--- src/rtl/match_decoder.sv ---
// ---------------------------------------------------------------------------
// match_decoder
//
// Sequential inverse of the quadrant matching stage. Given a reference
// quadrant set B0..B3 and the per-quadrant match indices, it rebuilds the
// original set A0..A3 by gathering a_k = B[idx_k], one quadrant per clock.
// Transactions enter and leave through valid/ready handshakes.
//
// Optional feature macro: MATCH_DECODE_PERM_CHECK_EN
//   defined   -> a used-index mask and a sticky error flag are built, and
//                perm_err reports a repeated index in idx0..idx3
//   undefined -> no mask or flag is built, and perm_err is tied to 0
//
// Ports:
//   clk, rst           clock, asynchronous active-high reset
//   in_valid/in_ready  input handshake (in_ready only while IDLE)
//   b0..b3             reference quadrant codes (W bits each)
//   idx0..idx3         match index for each output quadrant (2 bits each)
//   out_valid/out_ready output handshake (out_valid only while DONE)
//   a0..a3             reconstructed quadrant codes
//   perm_err           idx vector was not a permutation (valid with out_valid)
//   busy               block is not IDLE
// ---------------------------------------------------------------------------
module match_decoder #(
    parameter int W = 2
) (
    input  logic         clk,
    input  logic         rst,
    input  logic         in_valid,
    output logic         in_ready,
    input  logic [W-1:0] b0,
    input  logic [W-1:0] b1,
    input  logic [W-1:0] b2,
    input  logic [W-1:0] b3,
    input  logic [1:0]   idx0,
    input  logic [1:0]   idx1,
    input  logic [1:0]   idx2,
    input  logic [1:0]   idx3,
    output logic         out_valid,
    input  logic         out_ready,
    output logic [W-1:0] a0,
    output logic [W-1:0] a1,
    output logic [W-1:0] a2,
    output logic [W-1:0] a3,
    output logic         perm_err,
    output logic         busy
);

    typedef enum logic [1:0] {
        IDLE   = 2'd0,
        GATHER = 2'd1,
        DONE   = 2'd2
    } state_t;

    state_t       r_state;
    state_t       w_next;

    logic [W-1:0] r_b   [4];
    logic [1:0]   r_idx [4];
    logic [W-1:0] r_a   [4];
    logic [1:0]   r_cnt;

    logic         w_accept;
    logic [1:0]   w_sel;
    logic [W-1:0] w_val;

    // A new transaction is taken only while IDLE; in_valid elsewhere is
    // ignored so the latched B/idx stay untouched for the whole gather.
    assign w_accept = (r_state == IDLE) && in_valid;

    // The step counter names the output quadrant being rebuilt this cycle;
    // its index selects which latched reference code lands there.
    assign w_sel = r_idx[r_cnt];
    assign w_val = r_b[w_sel];

    // State register.
    always_ff @(posedge clk or posedge rst) begin
        if (rst) begin
            r_state <= IDLE;
        end else begin
            r_state <= w_next;
        end
    end

    // Next-state logic: four gather steps after accept, then hold in DONE
    // until downstream takes the result.
    always_comb begin
        w_next = r_state;
        case (r_state)
            IDLE:    if (in_valid)      w_next = GATHER;
            GATHER:  if (r_cnt == 2'd3) w_next = DONE;
            DONE:    if (out_ready)     w_next = IDLE;
            default: w_next = IDLE;
        endcase
    end

    // Datapath: latch inputs on accept, then write one reconstructed
    // quadrant per GATHER cycle. The a registers are not cleared between
    // transactions, so they keep the last result until overwritten.
    always_ff @(posedge clk or posedge rst) begin
        if (rst) begin
            for (int i = 0; i < 4; i++) begin
                r_b[i]   <= '0;
                r_idx[i] <= '0;
                r_a[i]   <= '0;
            end
            r_cnt <= '0;
        end else begin
            if (w_accept) begin
                r_b[0]   <= b0;
                r_b[1]   <= b1;
                r_b[2]   <= b2;
                r_b[3]   <= b3;
                r_idx[0] <= idx0;
                r_idx[1] <= idx1;
                r_idx[2] <= idx2;
                r_idx[3] <= idx3;
                r_cnt    <= '0;
            end else if (r_state == GATHER) begin
                r_a[r_cnt] <= w_val;
                r_cnt      <= r_cnt + 2'd1;
            end
        end
    end

`ifdef MATCH_DECODE_PERM_CHECK_EN
    logic [3:0] r_used;
    logic       r_errSticky;

    // Permutation check: every index must be used exactly once. Hitting an
    // index that is already marked sets the sticky flag, which is held
    // through DONE and cleared when the result is taken or a new
    // transaction starts.
    always_ff @(posedge clk or posedge rst) begin
        if (rst) begin
            r_used      <= '0;
            r_errSticky <= 1'b0;
        end else if (w_accept) begin
            r_used      <= '0;
            r_errSticky <= 1'b0;
        end else if (r_state == GATHER) begin
            r_used[w_sel] <= 1'b1;
            if (r_used[w_sel]) begin
                r_errSticky <= 1'b1;
            end
        end else if ((r_state == DONE) && out_ready) begin
            r_errSticky <= 1'b0;
        end
    end

    assign perm_err = r_errSticky;
`else
    assign perm_err = 1'b0;
`endif

    assign a0 = r_a[0];
    assign a1 = r_a[1];
    assign a2 = r_a[2];
    assign a3 = r_a[3];

    assign in_ready  = (r_state == IDLE);
    assign out_valid = (r_state == DONE);
    assign busy      = (r_state != IDLE);

endmodule

--- config.mk ---
export PLATFORM = ihp-sg13g2
export DESIGN_NAME = match_decoder
export DESIGN_NICKNAME = d
export VERILOG_FILES = /design/src/rtl/match_decoder.sv
export SDC_FILE = /design/constraint.sdc
export NUM_CORES = 1
export LEC_CHECK = 0
export BUFFER_PORTS_ARGS = -buffer_cell sg13g2_buf_2
export CAP_MARGIN = 20
export CORE_MARGIN = 35
export CORE_UTILIZATION = 54
export CTS_BUF_LIST = sg13g2_buf_8
export DETAILED_ROUTE_END_ITERATION = 10
export GPL_TIMING_DRIVEN = 0
export PLACE_DENSITY = 0.86
export SETUP_SLACK_MARGIN = 0.2
export SYNTH_ARGS = -nofsm -noshare
export SYNTH_HDL_FRONTEND = slang
export SYNTH_SLANG_ARGS = --single-unit
--- constraint.sdc ---
create_clock -name clk -period 1.2 [get_ports clk]
set_clock_uncertainty 0.05 [all_clocks]
set_input_delay 0.06 -clock clk [delete_from_list [all_inputs] [get_ports clk]]
set_output_delay 0.06 -clock clk [all_outputs]
set_load 0.05 [all_outputs]
==> results_dict.tcl, run 1 <==
set metrics [dict create \
    slew_headroom_pct 91.1 \
    drtIter0Drc 38 \
    syn_nets 106 \
    path_max_fanout 4 \
    clock_path_buffers 2 \
    grtUsageTotal_pct 3.34 \
    die_height_um 134 \
    worst_hold_slack_ns 0.0557 \
    instances_no_fill 135 \
    hold_start "idx2[1]" \
    cts_hold_buffers 0 \
    core_um2 3890 \
    grt_pass1_vias 864 \
    stdcell_area_um2 2830 \
    final_util_pct 72.6 \
    insertion_delay_ns 0.14 \
    synth_cell_types 21 \
    ant_nets 0 \
    path_cells "buf_16 -> buf_16 -> mux4_1 -> inv_2 -> mux4_1 -> mux2_1" \
    syn_avg_cell_area_um2 26.1 \
    syn_to_final_growth_pct 25.8 \
    layout_commonest_cell "buf_2" \
    fmax_mhz 810 \
    grt-ovfl-total 0 \
    crit_path_max_incr_delay_ns 0.29 \
    first_pass_iters 4 \
    cts_num_sinks 28 \
    peakVddDrop_mv 6.70 \
    final.setup.worst_slack_ns -0.0339 \
    pin_count 32 \
    power_density_nw_per_um2 1530 \
    grt_pass1_wl_um 6310 \
    ff2ff_setup_slack_ns -0.03 \
    synth_cells 86 \
    cp.required_ns 1.17 \
    rsz0062_at_grt "true" \
    slew_viol_final 0 \
    holdCritPathClass "primary input to flip-flop" \
    fin_crit_ns 1.23 \
    setup_tns_ns -0.145 \
    synthSimpleGateAreaFrac_pct 5.82 \
    dp_slack_ns -0.207 \
    tightestPinTransition_ns 0.223 \
    drc 0 \
    cpLargestDelayFamily "multiplexers" \
    grt_max_degree 9 \
    hold_violations 0 \
    startpoint_type "flip-flop" \
    cts-root-buf "buf_8" \
    h-tree-depth 2 \
    end_kind "flip-flop" \
    fin_total_pwr_mw 4.32 \
    startpoint "r_cnt[0]$_DFFE_PP0P_" \
    maxCapViolCount 0 \
    portBuffers 30 \
    drv_fanout 0 \
    final-setup-viol-count 7 \
    path_class "flip-flop to flip-flop" \
    synth_compound_area_share_pct 1.69 \
    cts_made_buffers 5 \
    routed_wl_um 4310 \
    synth_comb_area_leader "multiplexers" \
    crit_arrival_ns 1.21 \
    hpwl_um 3450 \
    die-area_um2 18100 \
    path_buf_inv 3 \
    synth_xor_area_share_pct 0 \
    dp_cells 123 \
    row_count 16 \
    initial_core_util_pct 57.7 \
    cts_tree "built" \
    place_congestion 0.522 \
    synth_area_um2 2250 \
    status "complete, but fails checks" \
    fin_nets 154 \
    min_period_over_period_pct 103 \
    r2r-start "r_cnt[0]$_DFFE_PP0P_" \
    grt_antenna_before_repair 0 \
    antennaDiodeCount 0 \
    avgRoutedWirePerCell_um 31.9 \
    drive_gt1_share_pct 37.8 \
    vias_per_cell 5.79 \
    die_w_um 134 \
    nWellTaps 0 \
    clk_pin_slew_ns 0.03 \
    synth_warnings 1 \
    ys_ff_latch 28 \
    cpMaxStageDelayCell "mux4_1" \
    p_leak_nw 88.1 \
    place_area_um2 2590 \
    final_cell_mix "34 x buf_2, 26 x dfrbpq_1, 24 x mux2_1, 7 x buf_8, 7 x inv_1" \
    ys_seq_area_share_pct 61.1 \
    synth_mux_area_share_pct 26.2 \
    violations "setup timing" \
    vias 782 \
]
## worst paths after layout
path / end / cells after the start
worst max-delay path: a1[1]$_DFFE_PP0P_ / 6
worst min-delay path: r_idx[3]$_DFFE_PP0P_ / 2
worst max register to register: a1[1]$_DFFE_PP0P_ / 6
worst min register to register: r_idx[7]$_DFFE_PP0P_ / 1
max in group asynchronous: r_idx[1]$_DFFE_PP0P_ / 4
min in group asynchronous: r_state[0]$_DFFE_PP0P_ / 3
## state kept, by name, indices dropped and copies added (netlist names)
signal / flops
r_cnt: 2
a3: 2
r_idx: 8
r_b: 8
a2: 2
a0: 2
r_state: 2
a1: 2
## area by class of cell
class / count / area (um^2)
flip-flops and latches: 28 / 1380
tie cells: 1 / 7.26
plain buffers: 4 / 85.3
multi-input cells: 47 / 764
inverters: 6 / 39.9
clock inverters: 3 / 16.3
repair buffers: 41 / 419
clock buffers: 5 / 118
fillers: 168 / 1070
## cell families (layout without fill, tap and decap cells)
family          after synthesis  in the layout
compound gates                4              4
buf+inv                      10             59
flops                        28             28
mux                          28             28
other cells                   1              1
simple gates                 15             15
## synth_stat cells (all sizes together)
master	number	area [um^2]
a22oi	1	10.8
buf	4	76.2
dfrbpq	28	1370
inv	6	34.5
mux2	24	435
mux4	4	152
nand2	4	32.7
nand2b	3	27.2
nand3	1	9.07
nand4	1	10.9
nor2	2	14.5
nor2b	1	9.07
nor3	2	18.1
o21ai	3	27.2
or2	1	9.07
tielo	1	7.26
## report_power, final
| part | internal [mW] | total [mW] | switching (mW) |
|---|---|---|---|
| sequential | 1.93 | 2.09 | 0.166 |
| combinational | 0.906 | 1.70 | 0.789 |
| clock | 0.315 | 0.530 | 0.215 |
| total | 3.15 | 4.32 | 1.17 |
## metal layers
| metal | vias to the layer above | track usage [%] | wire, um |
|---|---|---|---|
| Metal2 | 347 | 8.17 | 2310 |
| Metal3 | 10 | 5.49 | 1940 |
| Metal1 | 425 | - | - |
| Metal4 | 0 | 0 | 52 |
| Metal5 | - | 0 | 0 |
## timing repair
| action | in CTS | in global routing |
|---|---|---|
| setup endpoints to repair | 16 | 15 |
| setup buffers | 4 | 0 |
| gates resized for setup | 8 | 3 |
Note: power is estimated with default switching activity, not from simulation.
==> run 2, diff against run 1 <==
- ABC_AREA: unset -> 1
- CORE_UTILIZATION: 54 -> 55
==> run 2 against run 1 <==
Compared with the run above: the flow now finishes without violations; area after synthesis grew 9.8%; power grew 2.6%; combinational power grew 7%; via count grew 34%; core utilization grew 2.7 points; count of clock-buffer cells in the layout is the same; sequential share of layout area shrank 3.4 points; critical path type unchanged; critical endpoint is now a0[1]$_DFFE_PP0P_.
==> results_dict.tcl, run 2 <==
set metrics [dict create \
    synth_area_um2 2470 \
    reg_top3 "r_b (8), r_idx (8)" \
    fmax_mhz 858 \
    startpoint_type "flip-flop" \
    cpMaxStageDelayCell "dfrbpq_2" \
    fin_total_pwr_mw 4.43 \
    slew_headroom_pct 90.6 \
    final-setup-viol-count 0 \
    tightestPinTransition_ns 0.236 \
    ys_ff_latch 28 \
    grt-ovfl-total 0 \
    netlist.area_leader.share_pct 55.6 \
    drv_fanout 0 \
    synth_top_cell_by_area "dfrbpq_1" \
    synthMostInstantiatedCell "nand2_1" \
    final_cell_mix "34 x buf_2, 27 x nand2_1, 26 x dfrbpq_1, 17 x nand3_1, 14 x mux2_1" \
    synth_warnings 1 \
    crit_path_max_incr_delay_ns 0.20 \
    min_period_over_period_pct 97.1 \
    cp.required_ns 1.17 \
    synth_area_leaders "dfrbpq_1 56%, mux2_1 10%, nand2_1 9.4%" \
    netlist_top_cells_count "32 x nand2_1, 28 x dfrbpq_1, 17 x nand3_1" \
    cts_made_buffers 5 \
    core_um2 4040 \
    h-tree-depth 2 \
    vias 1050 \
    cts_tree "built" \
    cts-root-buf "buf_8" \
    pin_count 32 \
    ys_seq_area_share_pct 55.6 \
    grt_pass1_wl_um 7670 \
    place_area_um2 2800 \
    syn_avg_cell_area_um2 17.5 \
    slew_viol_final 0 \
    holdCritPathClass "primary input to flip-flop" \
    grt_max_degree 9 \
    hpwl_um 4090 \
    die-area_um2 18800 \
    hold_violations 0 \
    fin_crit_ns 1.17 \
    place_congestion 0.510 \
    grt_pass1_vias 1127 \
    final_util_pct 75.3 \
    path_class "flip-flop to flip-flop" \
    path_cells "buf_16 -> buf_16 -> inv_8 -> nand3_1 -> inv_1 -> nor2_2 -> nand2_2 -> nand2_2 -> nand3_1 -> buf_4 -> nand3_1 -> nand2_1" \
    routed_wl_um 5020 \
    rsz0062_at_grt "true" \
    clk_pin_slew_ns 0.03 \
    worst_hold_slack_ns 0.0449 \
    drc 0 \
    power_density_nw_per_um2 1460 \
    portBuffers 30 \
    drive_gt1_share_pct 35.6 \
    peakVddDrop_mv 17.6 \
    syn_to_final_growth_pct 23.3 \
    p_leak_nw 85.8 \
    clock_path_buffers 2 \
    cts_num_sinks 28 \
    die_height_um 137 \
    status "completed" \
    antennaDiodeCount 0 \
    nWellTaps 0 \
    insertion_delay_ns 0.14 \
    syn_nets 161 \
    grtUsageTotal_pct 3.63 \
    first_pass_iters 4 \
    synth_cell_types 19 \
    drtIter0Drc 27 \
    die_w_um 137 \
    cpMostUsedCell "nand3_1" \
    grt_antenna_before_repair 0 \
    maxCapViolCount 0 \
    crit_arrival_ns 1.14 \
    initial_core_util_pct 61.1 \
    end_kind "flip-flop" \
    ant_nets 0 \
    layout_commonest_cell "buf_2" \
    row_count 16 \
    stdcell_area_um2 3040 \
    path_max_fanout 8 \
    setup_tns_ns 0 \
    synth_flop_cell "dfrbpq_1" \
    avgRoutedWirePerCell_um 26.7 \
    vias_per_cell 5.59 \
    fin_nets 210 \
    synth_cells 141 \
]
[run 2: final cells by class]
| cell class | instances | area (um^2) |
|---|---|---|
| sequential | 28 | 1380 |
| fill | 177 | 996 |
| multi-input combinational | 93 | 949 |
| timing repair buffer | 42 | 423 |
| clock buffer | 5 | 118 |
| inverter | 15 | 96.2 |
| buffer | 4 | 70.8 |
| tie | 1 | 7.26 |
[run 2: stage by stage]
step / setup WS [ns] / cells
6_report: 0.0346 / 188
5_1_grt: -0.0650 / 188
2_1_floorplan: 0.219 / 141
4_1_cts: 0.0977 / 187
3_3_place_gp: 0.139 / 171
3_5_place_dp: -0.0945 / 179
[run 2: cells by family (layout without fill, tap and decap cells)]
| kind of cell | Yosys count | after routing | synth area share (%) |
|---|---|---|---|
| buf+inv | 19 | 66 | 6.48 |
| compound gates | 5 | 5 | 2.28 |
| simple gates | 74 | 74 | 25.0 |
| mux | 14 | 14 | 10.3 |
| flops | 28 | 28 | 55.6 |
| other cells | 1 | 1 | 0.294 |
[run 2: what timing repair did]
action,CTS,global route
setup endpoints to repair,21,18
resized for setup,11,3
pin swaps,2,7
setup buffers,3,1
hold buffers,0,0
gates cloned,0,0
[run 2: critical path, delay by kind of cell (launching register included)]
kind,cells,cell delay (ns)
buf+inv,5,0.33
flops,1,0.20
simple gates,7,0.47
[run 2: power by group]
| part | internal [mW] | switching [mW] |
|---|---|---|
| Clock | 0.307 | 0.200 |
| Combinational | 0.786 | 1.04 |
| Sequential | 1.90 | 0.197 |
[run 2: per-layer routing]
layer | GRT usage, % | wire length, um
Metal5 | 0 | 0
Metal4 | 0 | 39
Metal2 | 9.04 | 2730
Metal3 | 5.81 | 2250
[run 2: worst paths after layout]
path | cells past startpoint | startpoint | slack (ns) | end
max | 12 | r_cnt[1]$_DFFE_PP0P_ | 0.03 | a0[1]$_DFFE_PP0P_
min reg2reg | 2 | a1[1]$_DFFE_PP0P_ | 0.24 | a1[1]$_DFFE_PP0P_
max in group asynchronous | 4 | rst | 0.58 | r_idx[2]$_DFFE_PP0P_
max reg2reg | 12 | r_cnt[1]$_DFFE_PP0P_ | 0.03 | a0[1]$_DFFE_PP0P_
min in group asynchronous | 4 | rst | 0.38 | r_cnt[1]$_DFFE_PP0P_
min | 3 | idx3[1] | 0.04 | r_idx[1]$_DFFE_PP0P_
